File: src/rtl/mcalu_pkg.sv
// Shared opcode constants, FSM state type and opcode helpers for the multi-cycle ALU.
// Latency: n/a (declarations only).
// Backpressure: n/a.
package mcalu_pkg;

  typedef logic [4:0] op_t;

  // Simple (single-cycle) opcodes, shared with the scalu units.
  localparam op_t OP_ADD  = 5'b00000;
  localparam op_t OP_SLL  = 5'b00001;
  localparam op_t OP_SLT  = 5'b00010;
  localparam op_t OP_SLTU = 5'b00011;
  localparam op_t OP_XOR  = 5'b00100;
  localparam op_t OP_SRL  = 5'b00101;
  localparam op_t OP_OR   = 5'b00110;
  localparam op_t OP_AND  = 5'b00111;
  localparam op_t OP_SUB  = 5'b01000;
  localparam op_t OP_SRA  = 5'b01101;

  // Multi-cycle sub-opcodes (op[2:0] when op[4:3] == 2'b11).
  localparam logic [2:0] MC_MUL    = 3'b000;
  localparam logic [2:0] MC_MULH   = 3'b001;
  localparam logic [2:0] MC_MULHSU = 3'b010;
  localparam logic [2:0] MC_MULHU  = 3'b011;
  localparam logic [2:0] MC_DIV    = 3'b100;
  localparam logic [2:0] MC_DIVU   = 3'b101;
  localparam logic [2:0] MC_REM    = 3'b110;
  localparam logic [2:0] MC_REMU   = 3'b111;

  typedef enum logic [1:0] {
    ST_IDLE = 2'd0,
    ST_BUSY = 2'd1,
    ST_FIX  = 2'd2,
    ST_DONE = 2'd3
  } state_t;

  function automatic logic is_multi(input op_t op);
    return op[4:3] == 2'b11;
  endfunction

endpackage

File: src/rtl/mcalu_if.sv
// Issue / writeback / flush bundle between the reservation station, ROB, writeback arbiter and the unit.
// Latency: n/a (wires only).
// Backpressure: mcalu_stall towards the issuer, wb_mcalu_stall from the writeback arbiter.
interface mcalu_if;
  import mcalu_pkg::*;

  logic        exers_mcalu_issue;
  op_t         exers_mcalu_op;
  logic [6:0]  exers_robid;
  logic [5:0]  exers_rd;
  logic [31:0] exers_op1;
  logic [31:0] exers_op2;
  logic        mcalu_stall;
  logic        mcalu_valid;
  logic [6:0]  mcalu_robid;
  logic [5:0]  mcalu_rd;
  logic [31:0] mcalu_result;
  logic        wb_mcalu_stall;
  logic        rob_flush;

  // Issuer / arbiter / ROB side.
  modport master (
    output exers_mcalu_issue, exers_mcalu_op, exers_robid, exers_rd, exers_op1, exers_op2,
    output wb_mcalu_stall, rob_flush,
    input  mcalu_stall, mcalu_valid, mcalu_robid, mcalu_rd, mcalu_result
  );

  // Execution unit side.
  modport slave (
    input  exers_mcalu_issue, exers_mcalu_op, exers_robid, exers_rd, exers_op1, exers_op2,
    input  wb_mcalu_stall, rob_flush,
    output mcalu_stall, mcalu_valid, mcalu_robid, mcalu_rd, mcalu_result
  );

endinterface

File: src/rtl/mcalu_scalu_core.sv
// Combinational simple-op ALU shared by the scalu units and the mcalu single-cycle path.
// Latency: purely combinational.
// Backpressure: none; undefined opcodes yield zero.
module scalu_core
  import mcalu_pkg::*;
(
  input  op_t         op,
  input  logic [31:0] a,
  input  logic [31:0] b,
  output logic [31:0] y
);

  // Decode the opcode and select the result; anything unlisted returns 0.
  always_comb begin
    y = '0;
    case (op)
      OP_ADD:  y = a + b;
      OP_SUB:  y = a - b;
      OP_SLL:  y = a << b[4:0];
      OP_SRL:  y = a >> b[4:0];
      OP_SRA:  y = $unsigned($signed(a) >>> b[4:0]);
      OP_SLT:  y = {31'd0, $signed(a) < $signed(b)};
      OP_SLTU: y = {31'd0, a < b};
      OP_XOR:  y = a ^ b;
      OP_OR:   y = a | b;
      OP_AND:  y = a & b;
      default: y = '0;
    endcase
  end

endmodule

File: src/rtl/mcalu.sv
// Multi-cycle ALU: simple ops in one cycle, RV32M mul/div via a 32-step shift datapath.
// Latency: valid 1 cycle after issue for simple ops, 34 cycles for mul/div.
// Backpressure: stall high whenever not IDLE; result held in DONE until wb_mcalu_stall drops.
module mcalu
  import mcalu_pkg::*;
(
  input  logic   clk,
  input  logic   rst,
  mcalu_if.slave bus
);

  state_t      state, state_n;
  logic [4:0]  cnt;
  logic [2:0]  mop_q;
  logic [31:0] hi, lo, opnd, op1_q;
  logic        neg_q, rneg_q, dz_q;
  logic [6:0]  robid_q;
  logic [5:0]  rd_q;
  logic [31:0] result_q;

  logic        accept;
  logic        sgn_a, sgn_b, a_neg, b_neg, is_div;
  logic [31:0] mag_a, mag_b, alu_y;
  logic [32:0] mul_sum, div_sh, div_rem;
  logic        div_ge;
  logic [63:0] prod_s;
  logic [31:0] fix_res;

  scalu_core u_scalu (
    .op (bus.exers_mcalu_op),
    .a  (bus.exers_op1),
    .b  (bus.exers_op2),
    .y  (alu_y)
  );

  assign accept = (state == ST_IDLE) && bus.exers_mcalu_issue && !bus.rob_flush;
  assign is_div = bus.exers_mcalu_op[2];

  assign bus.mcalu_stall  = (state != ST_IDLE);
  assign bus.mcalu_valid  = (state == ST_DONE);
  assign bus.mcalu_robid  = robid_q;
  assign bus.mcalu_rd     = rd_q;
  assign bus.mcalu_result = result_q;

  // Which operands are signed for the op being issued, and their magnitudes.
  always_comb begin
    sgn_a = 1'b0;
    sgn_b = 1'b0;
    case (bus.exers_mcalu_op[2:0])
      MC_MULH, MC_DIV, MC_REM: begin
        sgn_a = 1'b1;
        sgn_b = 1'b1;
      end
      MC_MULHSU: sgn_a = 1'b1;
      default: ;
    endcase
    a_neg = sgn_a & bus.exers_op1[31];
    b_neg = sgn_b & bus.exers_op2[31];
    mag_a = a_neg ? (32'd0 - bus.exers_op1) : bus.exers_op1;
    mag_b = b_neg ? (32'd0 - bus.exers_op2) : bus.exers_op2;
  end

  // One iteration of shift-add multiply and restoring divide on the shared hi/lo pair.
  always_comb begin
    mul_sum = {1'b0, hi} + (lo[0] ? {1'b0, opnd} : 33'd0);
    div_sh  = {hi, lo[31]};
    div_ge  = div_sh >= {1'b0, opnd};
    div_rem = div_ge ? (div_sh - {1'b0, opnd}) : div_sh;
  end

  // Sign correction and divide-by-zero substitution applied in FIX.
  always_comb begin
    prod_s  = neg_q ? (64'd0 - {hi, lo}) : {hi, lo};
    fix_res = '0;
    case (mop_q)
      MC_MUL:                       fix_res = prod_s[31:0];
      MC_MULH, MC_MULHSU, MC_MULHU: fix_res = prod_s[63:32];
      MC_DIV, MC_DIVU:              fix_res = dz_q ? 32'hFFFF_FFFF : (neg_q ? (32'd0 - lo) : lo);
      default:                      fix_res = dz_q ? op1_q : (rneg_q ? (32'd0 - hi) : hi);
    endcase
  end

  // State register.
  always_ff @(posedge clk or posedge rst) begin
    if (rst) state <= ST_IDLE;
    else     state <= state_n;
  end

  // Next-state logic; a flush overrides everything, including a same-cycle issue or writeback.
  always_comb begin
    state_n = state;
    case (state)
      ST_IDLE: if (bus.exers_mcalu_issue)
                 state_n = is_multi(bus.exers_mcalu_op) ? ST_BUSY : ST_DONE;
      ST_BUSY: if (cnt == 5'd31) state_n = ST_FIX;
      ST_FIX:  state_n = ST_DONE;
      ST_DONE: if (!bus.wb_mcalu_stall) state_n = ST_IDLE;
      default: state_n = ST_IDLE;
    endcase
    if (bus.rob_flush) state_n = ST_IDLE;
  end

  // Operand capture on issue, iteration in BUSY, result capture in FIX.
  always_ff @(posedge clk or posedge rst) begin
    if (rst) begin
      cnt      <= '0;
      mop_q    <= '0;
      hi       <= '0;
      lo       <= '0;
      opnd     <= '0;
      op1_q    <= '0;
      neg_q    <= 1'b0;
      rneg_q   <= 1'b0;
      dz_q     <= 1'b0;
      robid_q  <= '0;
      rd_q     <= '0;
      result_q <= '0;
    end else if (accept) begin
      cnt     <= '0;
      mop_q   <= bus.exers_mcalu_op[2:0];
      robid_q <= bus.exers_robid;
      rd_q    <= bus.exers_rd;
      op1_q   <= bus.exers_op1;
      hi      <= '0;
      lo      <= is_div ? mag_a : mag_b;
      opnd    <= is_div ? mag_b : mag_a;
      neg_q   <= a_neg ^ b_neg;
      rneg_q  <= a_neg;
      dz_q    <= (bus.exers_op2 == 32'd0);
      if (!is_multi(bus.exers_mcalu_op)) result_q <= alu_y;
    end else if (state == ST_BUSY) begin
      cnt <= cnt + 5'd1;
      if (mop_q[2]) begin
        hi <= div_rem[31:0];
        lo <= {lo[30:0], div_ge};
      end else begin
        {hi, lo} <= {mul_sum, lo[31:1]};
      end
    end else if (state == ST_FIX) begin
      result_q <= fix_res;
    end
  end

endmodule

File: src/flat_wrapper.sv
// flat-port wrapper written by rule: the top's interface ports become plain ports
module mcalu_flat import mcalu_pkg::*;
  (clk, rst, bus_exers_mcalu_issue, bus_exers_mcalu_op, bus_exers_robid, bus_exers_rd, bus_exers_op1, bus_exers_op2, bus_wb_mcalu_stall, bus_rob_flush, bus_mcalu_stall, bus_mcalu_valid, bus_mcalu_robid, bus_mcalu_rd, bus_mcalu_result);
  mcalu_if bus_i ();
  input  logic clk;
  input  logic rst;
  input wire logic [$bits(bus_i.exers_mcalu_issue)-1:0] bus_exers_mcalu_issue;
  input wire logic [$bits(bus_i.exers_mcalu_op)-1:0] bus_exers_mcalu_op;
  input wire logic [$bits(bus_i.exers_robid)-1:0] bus_exers_robid;
  input wire logic [$bits(bus_i.exers_rd)-1:0] bus_exers_rd;
  input wire logic [$bits(bus_i.exers_op1)-1:0] bus_exers_op1;
  input wire logic [$bits(bus_i.exers_op2)-1:0] bus_exers_op2;
  input wire logic [$bits(bus_i.wb_mcalu_stall)-1:0] bus_wb_mcalu_stall;
  input wire logic [$bits(bus_i.rob_flush)-1:0] bus_rob_flush;
  output wire logic [$bits(bus_i.mcalu_stall)-1:0] bus_mcalu_stall;
  output wire logic [$bits(bus_i.mcalu_valid)-1:0] bus_mcalu_valid;
  output wire logic [$bits(bus_i.mcalu_robid)-1:0] bus_mcalu_robid;
  output wire logic [$bits(bus_i.mcalu_rd)-1:0] bus_mcalu_rd;
  output wire logic [$bits(bus_i.mcalu_result)-1:0] bus_mcalu_result;
  assign bus_i.exers_mcalu_issue = bus_exers_mcalu_issue;
  assign bus_i.exers_mcalu_op = bus_exers_mcalu_op;
  assign bus_i.exers_robid = bus_exers_robid;
  assign bus_i.exers_rd = bus_exers_rd;
  assign bus_i.exers_op1 = bus_exers_op1;
  assign bus_i.exers_op2 = bus_exers_op2;
  assign bus_i.wb_mcalu_stall = bus_wb_mcalu_stall;
  assign bus_i.rob_flush = bus_rob_flush;
  assign bus_mcalu_stall = bus_i.mcalu_stall;
  assign bus_mcalu_valid = bus_i.mcalu_valid;
  assign bus_mcalu_robid = bus_i.mcalu_robid;
  assign bus_mcalu_rd = bus_i.mcalu_rd;
  assign bus_mcalu_result = bus_i.mcalu_result;
  mcalu u_core (.clk(clk), .rst(rst), .bus(bus_i));
endmodule
File: config.mk
export PLATFORM = asap7
export DESIGN_NAME = mcalu_flat
export DESIGN_NICKNAME = d
export VERILOG_FILES = /design/src/rtl/mcalu_pkg.sv /design/src/rtl/mcalu_if.sv /design/src/rtl/mcalu_scalu_core.sv /design/src/rtl/mcalu.sv /design/src/flat_wrapper.sv
export SDC_FILE = /design/constraint.sdc
export NUM_CORES = 1
export LEC_CHECK = 0
export BUFFER_PORTS_ARGS = -buffer_cell BUFx2_ASAP7_75t_R
export CORE_ASPECT_RATIO = 1.75
export CORE_MARGIN = 0.5
export CORE_UTILIZATION = 51
export CORNER = WC
export CTS_CLUSTER_DIAMETER = 8
export DETAILED_ROUTE_END_ITERATION = 8
export PLACE_DENSITY = 0.81
export SYNTH_ARGS = -nofsm -noshare
export SYNTH_HDL_FRONTEND = slang
export SYNTH_SLANG_ARGS = --single-unit
File: constraint.sdc
# times in ps, capacitances in fF
create_clock -name clk -period 2750 [get_ports clk]
set_clock_uncertainty 10 [all_clocks]
set_input_delay 687.5 -clock clk [delete_from_list [all_inputs] [get_ports clk]]
set_output_delay 687.5 -clock clk [all_outputs]
set_load 2 [all_outputs]
# Word-level counts from Yosys, hierarchy flattened
# Cells that the tools add are included.
[word_totals]
register_bits = 186
inputBits = 87
[op_classes]
n_addsub = 10
magnitude_cmp = 3
eq_ne = 28
shifts = 3
n_mux = 33
n_bitwise = 6
n_reduce_logical = 16
[ops]
columns = ["operator", "n"]
rows = [
  ["two-way mux 32 bit", 20],
  ["case mux 32 bit (10 select lines)", 1],
  ["subtractor 1 x 32 -> 32 bit (first input constant)", 4],
  ["case mux 32 bit (3 select lines)", 1],
  ["< comparator 32 bit", 2],
  ["two-way mux 64 bit", 1],
  ["subtractor 1 x 64 -> 64 bit (first input constant)", 1],
  ["subtractor 32 bit", 2],
  ["adder 32 x 32 -> 33 bit", 1],
  ["greater-or-equal comparator 33 x 32 -> 1 bit", 1],
  ["adder 32 bit", 1],
  ["AND 32 bit", 1],
  ["logical NOT 32 bit", 1],
  ["OR 32 bit", 1],
  ["left shift 32 x 5 -> 32 bit", 1],
  [">> shifter 32 x 5 -> 32 bit", 1],
  [">>> shifter 32 x 5 -> 32 bit", 1],
  ["bitwise XOR 32 bit", 1],
  ["== test 5 x 3 -> 1 bit (second input constant)", 4],
  ["== test 3 bit (second input constant)", 4],
  ["== test 5 x 2 -> 1 bit (second input constant)", 2],
  ["== test 5 x 4 -> 1 bit (second input constant)", 2],
  ["two-way mux 2 bit", 5],
  ["two-way mux 5 bit", 2],
  ["other kinds (25)", 38],
]

# Logic depth before layout (Yosys ltp)
# Gate-level depths: netlist of the first run.
[depth]
word_depth = 7
ltp_mapped = 19

# Modules after synthesis
# A second synthesis of the first run with hierarchy kept.
[unflattened]
cells_unflattened = 3814
area_unflattened_um2 = 441.045
[modules_own_cells]
columns = ["mod", "n_inst", "cells_each", "area_each_um2", "seq_area_each_um2"]
rows = [
  ["mcalu", 1, 2357, 292.548, 70.509],
  ["scalu_core", 1, 1457, 148.497, 0.000],
]

# Worst setup path after synthesis of the first run
# OpenSTA, ideal clock, no wires.
[synth_timing]
path_kind = "input to register"
start = "in bus_exers_op2[0]"
end = "reg u_core.result_q[20], in the netlist u_core.bus.mcalu_result[20]"
setup_time_ps = 11.2
arrival_time_ps = 1461.6
required_time_ps = 2728.8
setup_slack_ps = 1267.2
cell_stages = 18
path_buffers = 6
path_cell_list = "BUFx2 -> BUFx2 -> BUFx2 -> BUFx2 -> BUFx2 -> AND2x2 -> FAx1 -> INVx1 -> MAJx2 -> MAJx2 -> AO31x2 -> AO21x1 -> AO21x1 -> AO21x1 -> XNOR2x2 -> AO221x1 -> OA211x2 -> BUFx2"
[synth_via]
elab_chain_cells = 4
[synth_rtl]
columns = ["item", "line", "text"]
rows = [
  ["from (decl)", "flat_wrapper.sv:12", "input wire logic [$bits(bus_i.exers_op2)-1:0] bus_exers_op2;"],
  ["subtractor 32 bit (tied with other cells)", "mcalu_scalu_core.sv:18", "OP_SUB: y = a - b;"],
  ["case mux 32 bit (10 select lines) (*)", "mcalu_scalu_core.sv:16", "case (op)"],
  ["two-way mux 32 bit (*)", "mcalu.sv:130", "if (!is_multi(bus.exers_mcalu_op)) result_q <= alu_y;"],
  ["two-way mux 32 bit (*)", "mcalu.sv:118", "end else if (accept) begin"],
  ["to (signal assigned)", "mcalu.sv:130", ""],
  ["to (signal assigned)", "mcalu.sv:140", "result_q <= fix_res;"],
  ["to (decl)", "mcalu.sv:19", "logic [31:0] result_q;"],
]
# Mark *: on every way between the ends. The rest lies on a longest branch, timed or not. The select of a mux whose other input is x is not followed.
# A chain may end at the register's enable or synchronous reset.

# Worst setup path after layout of the first run
[layout_timing]
start = "in bus_exers_op2[3]"
end = "reg u_core.result_q[31], in the netlist u_core.bus.mcalu_result[31]"
# The elaborated chain is that of the path after synthesis.

==> reports/qor.tcl, run 1 <==
set qor(period_minus_slack_ps) 1440
set qor(placeableCoreArea_um2) 867
set qor(worstPathRequired_ps) 2853
set qor(min_period_over_period_pct) 52.4
set qor(power-per-cell-area_nw_per_um2) 1540
set qor(count_of_state_elements_after_synthesis) 186
set qor(cts.hold.buffers_added) 0
set qor(finish.utilization_pct) 52.7
set qor(run_status) {completed}
set qor(number_of_endpoints_failing_setup_at_the_final_stage) 0
set qor(layout.nets) 4001
set qor(route.vias.total) 40200
set qor(detail_route.wirelength.m2_mm) 3.33
set qor(maximum_number_of_pins_on_one_net_before_global_route_repair) 83
set qor(worstPathMaxFanout) 37
set qor(startpoint_type) {input pin}
set qor(wl_mm) 14.7
set qor(ir_worst_vdd_mv) 0.621
set qor(drv_slew) 0
set qor(n_fill_cell) 4520
set qor(cts-buffers-inserted) 25
set qor(final_hold_viol_count) 0
set qor(port-buffer-count) 133
set qor(first_pass_iters) 5
set qor(slew-limit-headroom_pct) 13.8
set qor(cts_tree) {built}
set qor(syn_avg_cell_area_um2) 0.115
set qor(fmaxAchievable_mhz) 694
set qor(dieWidth_um) 23.3
set qor(whs_path_depth) 1
set qor(place_congestion) 0.735
set qor(grt_pass1_vias) 35300
set qor(setup-tns-final_ps) 0
set qor(initial_utilization_pct) 51.4
set qor(min-delay-path-class) {register to register}
set qor(cap_viol_max_count) 0
set qor(htree_num_levels) 4
set qor(setup.worst_path.end_class) {register}
set qor(clkSlewWorstSetupHoldPaths_ps) 35
set qor(clk-insertion-delay-late_ps) 131
set qor(dominantRegCellSynth) {DFFASRHQNx1_ASAP7_75t_R}
set qor(layout_overhead_on_the_synthesized_area_pct) 2.42
set qor(rows) 144
set qor(timing_worst_setup_path_type) {input pin to register}
set qor(cts_num_sinks) 186
set qor(drt-vias-per-instance) 9.56
set qor(place_worst_setup_slack_ps) 1207
set qor(seq_area_um2) 70.5
set qor(gate_count_after_technology_mapping) 3871
set qor(clk_root_buffer_cell) {BUFx8_ASAP7_75t_R}
set qor(grt.overflow.total) 0
set qor(die-area_um2) 936
set qor(ff2ff_path_depth) 12
set qor(grt_setup_unrepaired) {false}
set qor(synth_cell_type_count) 43
set qor(drtIter0Drc) 1263
set qor(die_height_um) 40.1
set qor(synth_sequential_area_ratio_pct) 15.8
set qor(multi_input_comb_area_um2) 338
set qor(hold_slack_ps) 73.8
set qor(wl_m3_mm) 7.63
set qor(detail_route.wl_per_cell_um) 3.50
set qor(cell_area_after_synthesis_um2) 446
set qor(insertedDiodeCount) 0
set qor(route.detailed.drc) 0
set qor(post_route_cells_drive_above_1_share_pct) 42.1
set qor(ctsResizeCount) 0
set qor(worst_slack_ps) 1310
set qor(leakagePower_nw) 4840
set qor(max_slew.worst_pin.slew_ps) 276
set qor(boundaryPins) 134
set qor(wl_m4_mm) 1.58
set qor(postSynth.asyncResetShare_pct) 100
set qor(synthesis.yosys.warnings) 1
set qor(worst_ep_arrival_time_ps) 1543
set qor(dpl.hpwl_mm) 11.9
set qor(gr-usage-all-layers_pct) 18.4
set qor(first_pass_grt_wire_length_mm) 20.8
set qor(setup_buffers_after_cts) 0
set qor(drtAntennaViolNets) 0
set qor(cts_buffer_depth) 3
## flip-flops by register name, summed over array words and instances, names as in the netlist
signal	flops
u_core.cnt	5
u_core.mop_q	3
u_core.op1_q	32
u_core.state	2
u_core.rneg_q	1
u_core.neg_q	1
u_core.lo	32
u_core.bus.mcalu_robid	7
u_core.bus.mcalu_result	32
u_core.bus.mcalu_rd	6
u_core.opnd	32
u_core.dz_q	1
u_core.hi	32
## routing by layer
metal,global-route usage [%],part of all wire [%],up-vias
M7,3.21,2.0,-
M1,-,-,13800
M2,30.4,23,21400
M6,0.187,0.10,46
M3,40.2,52,4005
M5,14.4,13,48
M4,2.02,11,980
## synthesized netlist by cell type (all sizes together), types with 20 or more instances
cell type	n	area share, %
AO222	21	0.82
DFFASRHQN	186	16
INV	244	2.4
AND5	24	0.63
OA211	215	5.6
OR4	42	0.96
MAJ	65	1.9
AND4	53	1.2
AND3	145	2.8
AO32	39	1.0
OR3	158	3.1
AO22	32	0.94
XNOR2	305	11
NAND2	233	4.6
OR2	103	2.0
AND2	297	5.8
OA22	30	0.98
OA21	289	6.6
AO221	78	2.6
OR5	20	0.52
NOR2	140	2.7
OAI21	81	2.1
AOI21	74	1.9
BUF	360	5.9
AOI211	30	1.2
AO21	459	9.0
XOR2	47	1.7
## final cells by class
class,count,share of cell area [%]
Clock buffer,30,1.34
Inverter,244,2.37
Multi-Input combinational cell,3080,74.1
Timing Repair Buffer,186,3.09
Sequential cell,186,15.4
Clock inverter,3,0.0575
Tie cell,186,1.78
Tap cell,288,1.84
## where the power goes
part / leakage, nW / total [W] / switching [W] / internal, W
clock network: 126 / 0.0000604 / 0.0000250 / 0.0000352
registers: 453 / 0.000148 / 0.0000510 / 0.0000963
logic: 4260 / 0.000494 / 0.000230 / 0.000260
## final timing paths
path	start	to	slack (ps)
worst max-delay path	bus_exers_op2[3]	u_core.bus.mcalu_result[31]$_DFFE_PP0P_	1310
worst min-delay path	u_core.bus.mcalu_result[23]$_DFFE_PP0P_	u_core.bus.mcalu_result[23]$_DFFE_PP0P_	74
worst max register to register	u_core.lo[0]$_DFFE_PP0P_	u_core.hi[27]$_DFFE_PP0P_	1794
worst min register to register	u_core.bus.mcalu_result[23]$_DFFE_PP0P_	u_core.bus.mcalu_result[23]$_DFFE_PP0P_	74
max in group asynchronous	rst	u_core.hi[25]$_DFFE_PP0P_	1807
min in group asynchronous	rst	u_core.opnd[1]$_DFFE_PP0P_	574
## cells in the final DEF (no fill, tap or decap), types with 10 or more instances in the layout
cell / count
OAI22x1_ASAP7_75t_R: 17
BUFx8_ASAP7_75t_R: 19
BUFx3_ASAP7_75t_R: 10
AND2x2_ASAP7_75t_R: 297
AND5x1_ASAP7_75t_R: 24
AOI21x1_ASAP7_75t_R: 74
OA31x2_ASAP7_75t_R: 10
BUFx2_ASAP7_75t_R: 170
NAND2x1_ASAP7_75t_R: 233
AOI22x1_ASAP7_75t_R: 11
OR2x2_ASAP7_75t_R: 103
OR5x1_ASAP7_75t_R: 20
OA21x2_ASAP7_75t_R: 289
OR3x1_ASAP7_75t_R: 158
AO21x1_ASAP7_75t_R: 459
OA222x2_ASAP7_75t_R: 13
AO211x2_ASAP7_75t_R: 11
OR4x1_ASAP7_75t_R: 42
DFFASRHQNx1_ASAP7_75t_R: 186
AND3x1_ASAP7_75t_R: 145
AO22x1_ASAP7_75t_R: 32
OA22x2_ASAP7_75t_R: 30
AO32x1_ASAP7_75t_R: 39
XNOR2x2_ASAP7_75t_R: 305
MAJx2_ASAP7_75t_R: 65
OAI21x1_ASAP7_75t_R: 81
AO221x1_ASAP7_75t_R: 78
OA211x2_ASAP7_75t_R: 215
NOR2x1_ASAP7_75t_R: 140
AO222x2_ASAP7_75t_R: 21
AOI211x1_ASAP7_75t_R: 30
XOR2x2_ASAP7_75t_R: 47
TIEHIx1_ASAP7_75t_R: 186
INVx1_ASAP7_75t_R: 236
AND4x1_ASAP7_75t_R: 53
## kinds of logic (layout without fill, tap and decap cells)
group	Yosys count	count (layout)	synth area share, %
compound gates	1430	1430	36.2
xor+xnor	352	352	12.7
fa+ha+maj	70	70	2.14
buf+inv	604	463	8.30
flops	186	186	15.8
other cells	1	186	0.00981
simple gates	1228	1228	24.9
## critical path, cell delays in order
cell and delay, ps:
BUFx3_ASAP7_75t_R 63, INVx2_ASAP7_75t_R 132, NAND2x1_ASAP7_75t_R 34, MAJx2_ASAP7_75t_R 56, AO21x1_ASAP7_75t_R 52, AO21x1_ASAP7_75t_R 53, NAND2x1_ASAP7_75t_R 41, AOI211x1_ASAP7_75t_R 50
MAJx2_ASAP7_75t_R 54, MAJx2_ASAP7_75t_R 51, FAx1_ASAP7_75t_R 64, AO221x1_ASAP7_75t_R 54, AO221x1_ASAP7_75t_R 48, AO221x1_ASAP7_75t_R 46, AO22x1_ASAP7_75t_R 40
## metrics by stage
step / cell area, um^2 / instances / power [W]
floorplan: 454 / 4056 / 0.000569
finish: 457 / 4203 / 0.000702
global route: 457 / 4203 / 0.000718
detailed placement: 450 / 4170 / 0.000631
global placement: 450 / 4170 / 0.000627
CTS: 457 / 4203 / 0.000692
(Power assumes the default switching activity.)
==> inputs of run 2 (changes only) <==
clock period = 1350 ps   (was 2750 ps; I/O delays follow)
==> run 2 against run 1 <==
Compared with the run above: register-to-register slack worse by 1400 ps; combinational power up 100%; sequential share of layout area did not move; total power up 100%; non-clock buffer count increased by 3; via count fell by 0.35%; core utilization unchanged; final cell count hardly changed; die area is the same; largest cell class unchanged.
==> reports/qor.tcl, run 2 (synthesis results as in run 1) <==
set qor(cts.hold.buffers_added) 0
set qor(detail_route.wirelength.m2_mm) 3.38
set qor(cts_buffer_depth) 3
set qor(power-per-cell-area_nw_per_um2) 3120
set qor(min_period_over_period_pct) 77.5
set qor(top_usage_layer) {M3}
set qor(route.detailed.drc) 0
set qor(drv_slew) 0
set qor(setup_buffers_after_cts) 0
set qor(rows) 144
set qor(grt_setup_unrepaired) {false}
set qor(wl_mm) 14.7
set qor(die_height_um) 40.1
set qor(clkSlewWorstSetupHoldPaths_ps) 31
set qor(maximum_number_of_pins_on_one_net_before_global_route_repair) 96
set qor(run_status) {completed}
set qor(grt_util_m2_pct) 29.9
set qor(max_slew.worst_pin.slew_ps) 274
set qor(grt.overflow.total) 0
set qor(timing_worst_setup_path_type) {input pin to register}
set qor(worstPathMaxFanout) 13
set qor(detail_route.wl_per_cell_um) 3.50
set qor(port-buffer-count) 133
set qor(most_used_cells_in_the_layout_excluding_fill_and_tap_cells) {459 x AO21x1_ASAP7_75t_R, 305 x XNOR2x2_ASAP7_75t_R, 297 x AND2x2_ASAP7_75t_R}
set qor(layout.nets) 4004
set qor(insertedDiodeCount) 0
set qor(ctsResizeCount) 0
set qor(die-area_um2) 936
set qor(place_congestion) 0.758
set qor(cts-buffers-inserted) 25
set qor(grt_pass1_vias) 35000
set qor(fmaxAchievable_mhz) 956
set qor(ir_worst_vdd_mv) 1.31
set qor(number_of_endpoints_failing_setup_at_the_final_stage) 0
set qor(min-delay-path-class) {register to register}
set qor(placeableCoreArea_um2) 867
set qor(layout_overhead_on_the_synthesized_area_pct) 2.42
set qor(initial_utilization_pct) 51.4
set qor(startpoint_type) {input pin}
set qor(cts_tree) {built}
set qor(slew-limit-headroom_pct) 14.5
set qor(stdcell_area_um2) 457
set qor(gr-usage-all-layers_pct) 18.3
set qor(drt-vias-per-instance) 9.52
set qor(final_hold_viol_count) 0
set qor(route.vias.total) 40100
set qor(wl_m4_mm) 1.51
set qor(first_pass_iters) 5
set qor(period_minus_slack_ps) 1046
set qor(m4_usage_pct) 2.05
set qor(dpl.hpwl_mm) 11.8
set qor(post_route_cells_drive_above_1_share_pct) 42.1
set qor(dieWidth_um) 23.3
set qor(worst_ep_arrival_time_ps) 1151
set qor(drtIter0Drc) 1272
set qor(first_pass_grt_wire_length_mm) 20.6
set qor(clk_root_buffer_cell) {BUFx8_ASAP7_75t_R}
set qor(finish.utilization_pct) 52.7
set qor(drtAntennaViolNets) 0
set qor(layout.cells.most_common) {AO21x1_ASAP7_75t_R}
set qor(n_fill_cell) 4492
set qor(cts_num_sinks) 186
set qor(clk-insertion-delay-late_ps) 132
set qor(cap_viol_max_count) 0
set qor(groute.layer.m3.usage_pct) 40.5
set qor(setup.worst_path.end_class) {register}
set qor(setup-tns-final_ps) 0
set qor(leakagePower_nw) 4840
set qor(dpl-instance-area_um2) 450
set qor(worstPathRequired_ps) 1455
set qor(boundaryPins) 134
set qor(htree_num_levels) 4
set qor(wl_m3_mm) 7.64
-- run 2: changes by cell type in the layout (fill, tap and decap cells not counted), sizes merged --
cell  before  now
BUF      216  217
INV      247  248
-- run 2: area by class of cell --
cell class	count	area (um^2)	area share, %
clock buffers	28	5.86	1.28
clock inverters	4	0.292	0.0639
inverters	244	10.8	2.37
multi-input cells	3080	338	74.1
flip-flops and latches	186	70.5	15.4
well taps	288	8.40	1.84
tie cells	186	8.14	1.78
repair buffers	189	14.3	3.14
-- run 2: stage by stage --
stage	hold slack [ps]	cells	setup WS, ps	power (W)
floorplan	69.0	4056	106	0.00115
global placement	73.4	4173	187	0.00127
detailed placement	73.4	4173	181	0.00128
CTS	73.1	4205	313	0.00140
global route	75.8	4205	286	0.00145
finish	72.8	4205	304	0.00142
-- run 2: worst paths after layout --
path | from | end | cells after the start | slack (ps)
max | bus_exers_op1[2] | u_core.bus.mcalu_result[31]$_DFFE_PP0P_ | 15 | 304
min | u_core.bus.mcalu_result[23]$_DFFE_PP0P_ | u_core.bus.mcalu_result[23]$_DFFE_PP0P_ | 1 | 73
max reg2reg | u_core.lo[0]$_DFFE_PP0P_ | u_core.hi[27]$_DFFE_PP0P_ | 12 | 423
min reg2reg | u_core.bus.mcalu_result[23]$_DFFE_PP0P_ | u_core.bus.mcalu_result[23]$_DFFE_PP0P_ | 1 | 73
max in group asynchronous | rst | u_core.opnd[24]$_DFFE_PP0P_ | 3 | 852
min in group asynchronous | rst | u_core.bus.mcalu_result[6]$_DFFE_PP0P_ | 2 | 238
-- run 2: critical path, cell delays in order --
cell                  delay [ps]
BUFx2_ASAP7_75t_R             51
INVx1_ASAP7_75t_R             67
AO222x2_ASAP7_75t_R           78
AO32x1_ASAP7_75t_R            60
AO21x1_ASAP7_75t_R            56
AO21x1_ASAP7_75t_R            52
NAND2x1_ASAP7_75t_R           40
AOI211x1_ASAP7_75t_R          48
MAJx2_ASAP7_75t_R             53
MAJx2_ASAP7_75t_R             52
FAx1_ASAP7_75t_R              65
AO221x1_ASAP7_75t_R           51
AO221x1_ASAP7_75t_R           47
AO221x1_ASAP7_75t_R           47
AO22x1_ASAP7_75t_R            41
-- run 2: report_power, final --
group          switching, W  internal, W  total (W)
sequential         0.000104     0.000196   0.000301
clock             0.0000507    0.0000693   0.000120
combinational      0.000469     0.000530    0.00100
total              0.000623     0.000796    0.00142
-- run 2: metal layers --
layer	vias up	share of wire (%)
M1	13800	-
M2	21400	23
M3	3835	52
M4	937	10
M5	66	12
M6	55	0.16
M7	-	2.1
==> inputs of run 3 (changes only) <==
ABC_AREA = 1   (was default)
PLACE_DENSITY = 0.83   (was 0.81)
clock period = 870 ps   (was 1350 ps; I/O delays follow)
==> run 3 against run 2 <==
Compared with the run above: cell area is 22% higher; critical path type is now register to register; largest cell class unchanged; hold slack better by 7.0 ps; synthesized cell count is 27% higher; combinational power is 83% higher; die area is 17% higher; clock power is 77% higher; highest routed layer unchanged; final cell count is 31% higher; non-clock buffer count is 159 higher; clock-buffer cell count is 6 lower; critical endpoint is now u_core.hi[29]$_DFFE_PP0P_; area after synthesis is 18% higher.
==> reports/qor.tcl, run 3 <==
set qor(run_status) {completed}
set qor(min-delay-path-class) {register to register}
set qor(cap_viol_max_count) 0
set qor(wl_mm) 18.9
set qor(synth-adder-area-share_pct) 0.543
set qor(clk-insertion-delay-late_ps) 127
set qor(whs_path_depth) 1
set qor(power-per-cell-area_nw_per_um2) 4410
set qor(main_area_contributors_after_synthesis) {DFFASRHQNx1_ASAP7_75t_R 13%, OAI21x1_ASAP7_75t_R 13%, NOR2x1_ASAP7_75t_R 11%}
set qor(min_from) {u_core.bus.mcalu_result[4]$_DFFE_PP0P_}
set qor(insertedDiodeCount) 0
set qor(synth_sequential_area_ratio_pct) 13.4
set qor(count_of_state_elements_after_synthesis) 186
set qor(cp-startpoint) {u_core.lo[0]$_DFFE_PP0P_}
set qor(period_minus_slack_ps) 771
set qor(synth_comb_area_leader) {compound AO/OA/AOI/OAI gates}
set qor(netSwitchingFraction_pct) 54.3
set qor(port-buffer-count) 133
set qor(final_hold_viol_count) 0
set qor(path_delay_family) {compound AO/OA/AOI/OAI gates}
set qor(setup-tns-final_ps) 0
set qor(path_cells) {BUFx5, NOR2x1, XOR2x2, NAND2x1, NOR2x1, INVx1, OAI21x1, INVx1, AOI21x1, OAI21x1, AOI21x1, AOI21x1, OAI21x1}
set qor(p_int_w) 0.00112
set qor(worst_reg2reg_path_startpoint) {u_core.lo[0]$_DFFE_PP0P_}
set qor(synth_cell_type_count) 44
set qor(max_slew.worst_pin.slew_ps) 269
set qor(comb_power_share_pct) 74.5
set qor(netlist_top_cells_count) {662 x NOR2x1_ASAP7_75t_R, 619 x NAND2x1_ASAP7_75t_R, 604 x OAI21x1_ASAP7_75t_R}
set qor(layout.nets) 5286
set qor(first_pass_iters) 6
set qor(slowest_stage) {DFFASRHQNx1_ASAP7_75t_R}
set qor(dominantRegCellSynth) {DFFASRHQNx1_ASAP7_75t_R}
set qor(design_power_total_w) 0.00246
set qor(boundaryPins) 134
set qor(grt.overflow.total) 0
set qor(dpl.hpwl_mm) 16.6
set qor(die-area_um2) 1100
set qor(min_period_over_period_pct) 88.7
set qor(rows) 157
set qor(startpoint_type) {register}
set qor(fmaxAchievable_mhz) 1300
set qor(drt-vias-per-instance) 8.60
set qor(initial_utilization_pct) 51.3
set qor(crit_buf_inv) 3
set qor(post-synth-top-area-cell) {DFFASRHQNx1_ASAP7_75t_R}
set qor(drv_slew) 0
set qor(ff2ff_path_depth) 13
set qor(cts_buffer_depth) 2
set qor(setup_buffers_after_cts) 0
set qor(grt_setup_unrepaired) {false}
set qor(cts-buffers-inserted) 17
set qor(gate_count_after_technology_mapping) 4919
set qor(yosysMostFrequentCell) {NOR2x1_ASAP7_75t_R}
set qor(timing_worst_setup_path_type) {register to register}
set qor(setup.worst_path.end_class) {register}
set qor(area_fraction_in_and_or_nand_and_nor_cells_after_synthesis_pct) 33.4
set qor(compound_gate_portion_of_the_synthesized_area_pct) 37.1
set qor(worstPathRequired_ps) 942
set qor(ir_worst_vdd_mv) 3.17
set qor(leakagePower_nw) 5600
set qor(max_stage_delay_ps) 109
set qor(wl_m4_mm) 1.80
set qor(worst_hold_path.endpoint) {u_core.bus.mcalu_result[4]$_DFFE_PP0P_}
set qor(dieWidth_um) 25.3
set qor(gr-usage-all-layers_pct) 20.3
set qor(clkSlewWorstSetupHoldPaths_ps) 21
set qor(detail_route.wl_per_cell_um) 3.43
set qor(cell_area_after_synthesis_um2) 526
set qor(number_of_endpoints_failing_setup_at_the_final_stage) 0
set qor(rrSetupSlack_ps) 99
set qor(postSynth.asyncResetShare_pct) 100
set qor(syn_avg_cell_area_um2) 0.107
set qor(detail_route.wirelength.m2_mm) 3.68
set qor(most_used_cells_in_the_layout_excluding_fill_and_tap_cells) {662 x NOR2x1_ASAP7_75t_R, 619 x NAND2x1_ASAP7_75t_R, 604 x OAI21x1_ASAP7_75t_R}
set qor(finish.utilization_pct) 54.3
set qor(total_switching_power_w) 0.00133
set qor(place_congestion) 0.805
set qor(ctsResizeCount) 0
set qor(maximum_number_of_pins_on_one_net_before_global_route_repair) 69
set qor(share_seq_of_total_power_pct) 16.8
set qor(synthesis.yosys.warnings) 1
set qor(cts_tree) {built}
set qor(htree_num_levels) 4
set qor(worstPathMaxFanout) 54
set qor(placeableCoreArea_um2) 1030
set qor(die_height_um) 43.5
set qor(cts_num_sinks) 186
set qor(post_route_cells_drive_above_1_share_pct) 20.9
set qor(drtAntennaViolNets) 0
set qor(xor_xnor_cell_area_share_of_the_yosys_netlist_pct) 6.51
set qor(grt_pass1_vias) 43400
set qor(first_pass_grt_wire_length_mm) 26.3
set qor(worst_ep_arrival_time_ps) 843
set qor(route.detailed.drc) 0
set qor(power.share.clock_pct) 8.6
set qor(wl_m3_mm) 9.90
set qor(cts.hold.buffers_added) 0
set qor(slew-limit-headroom_pct) 15.9
set qor(layout.cells.most_common) {NOR2x1_ASAP7_75t_R}
set qor(route.vias.total) 47500
set qor(clk_root_buffer_cell) {BUFx8_ASAP7_75t_R}
set qor(drtIter0Drc) 940
set qor(critical_path.reg2reg.endpoint) {u_core.hi[29]$_DFFE_PP0P_}
set qor(post-synth-top-area-fraction_pct) 13.4
set qor(layout_overhead_on_the_synthesized_area_pct) 5.84
==> run 3: cell types whose count changed in the layout (fill, tap and decap cells not counted), sizes merged, moves of 112 or more <==
cell,change
OA211,-209
OA21,-112
XOR2,+114
OAI21,+523
XNOR2,-253
AOI21,+402
BUF,+153
INV,+344
NAND2,+402
NOR2,+527
==> run 3: cells by family (layout without fill, tap and decap cells) <==
kind of cell | after synthesis | count (layout)
adders and majority gates | 19 | 19
AOI/OAI and AO/OA | 1749 | 1749
xor gates and xnor gates | 213 | 213
other | 1 | 186
buffers and inverters | 862 | 965
DFF | 186 | 186
and+or+nand+nor | 1889 | 1889
==> run 3: stage by stage <==
| stage | cell area [um^2] | std cells | setup slack (ps) | hold WS, ps |
|---|---|---|---|---|
| final | 557 | 5521 | 98.6 | 79.8 |
| after detailed placement | 549 | 5489 | 17.6 | 77.3 |
| after floorplan | 534 | 5104 | 56.9 | 69.4 |
| after global routing | 557 | 5521 | 79.5 | 81.4 |
| after CTS | 557 | 5521 | 116 | 77.2 |
| after global placement | 549 | 5489 | 16.5 | 75.1 |
==> run 3: final cells by class <==
cell class,count,area (um^2)
fillers,5174,469
multi-input cells,3870,408
flip-flops and latches,186,70.5
repair buffers,348,27.2
inverters,585,26.1
well taps,314,9.16
tie cells,186,8.14
clock buffers,22,6.14
clock inverters,10,1.57
==> run 3: worst max-delay path by stage <==
stage	cells past startpoint	slack, ps	to
final	13	99	u_core.hi[29]$_DFFE_PP0P_
after global routing	12	79	u_core.hi[14]$_DFFE_PP0P_
after CTS	13	116	u_core.hi[29]$_DFFE_PP0P_
after detailed placement	18	18	u_core.bus.mcalu_result[0]$_DFFE_PP0P_
after global placement	18	17	u_core.bus.mcalu_result[0]$_DFFE_PP0P_
after floorplan	17	57	u_core.bus.mcalu_result[0]$_DFFE_PP0P_
==> run 3: power by group through the flow <==
stage	Combinational (W)	Clock, W	Sequential (W)
final	0.00183	0.000212	0.000414
after global routing	0.00187	0.000219	0.000416
after CTS	0.00179	0.000212	0.000409
after detailed placement	0.00179	0	0.000412
after global placement	0.00177	0	0.000411
after floorplan	0.00157	0	0.000357
==> run 3: routing by layer <==
metal	GRT usage, %	part of all wire, %	up-vias
M7	1.22	0.71	-
M6	0.0286	0.069	22
M5	21.7	18	32
M4	2.94	9.5	1339
M3	45.7	52	4422
M2	28.0	19	25100
M1	-	-	16600
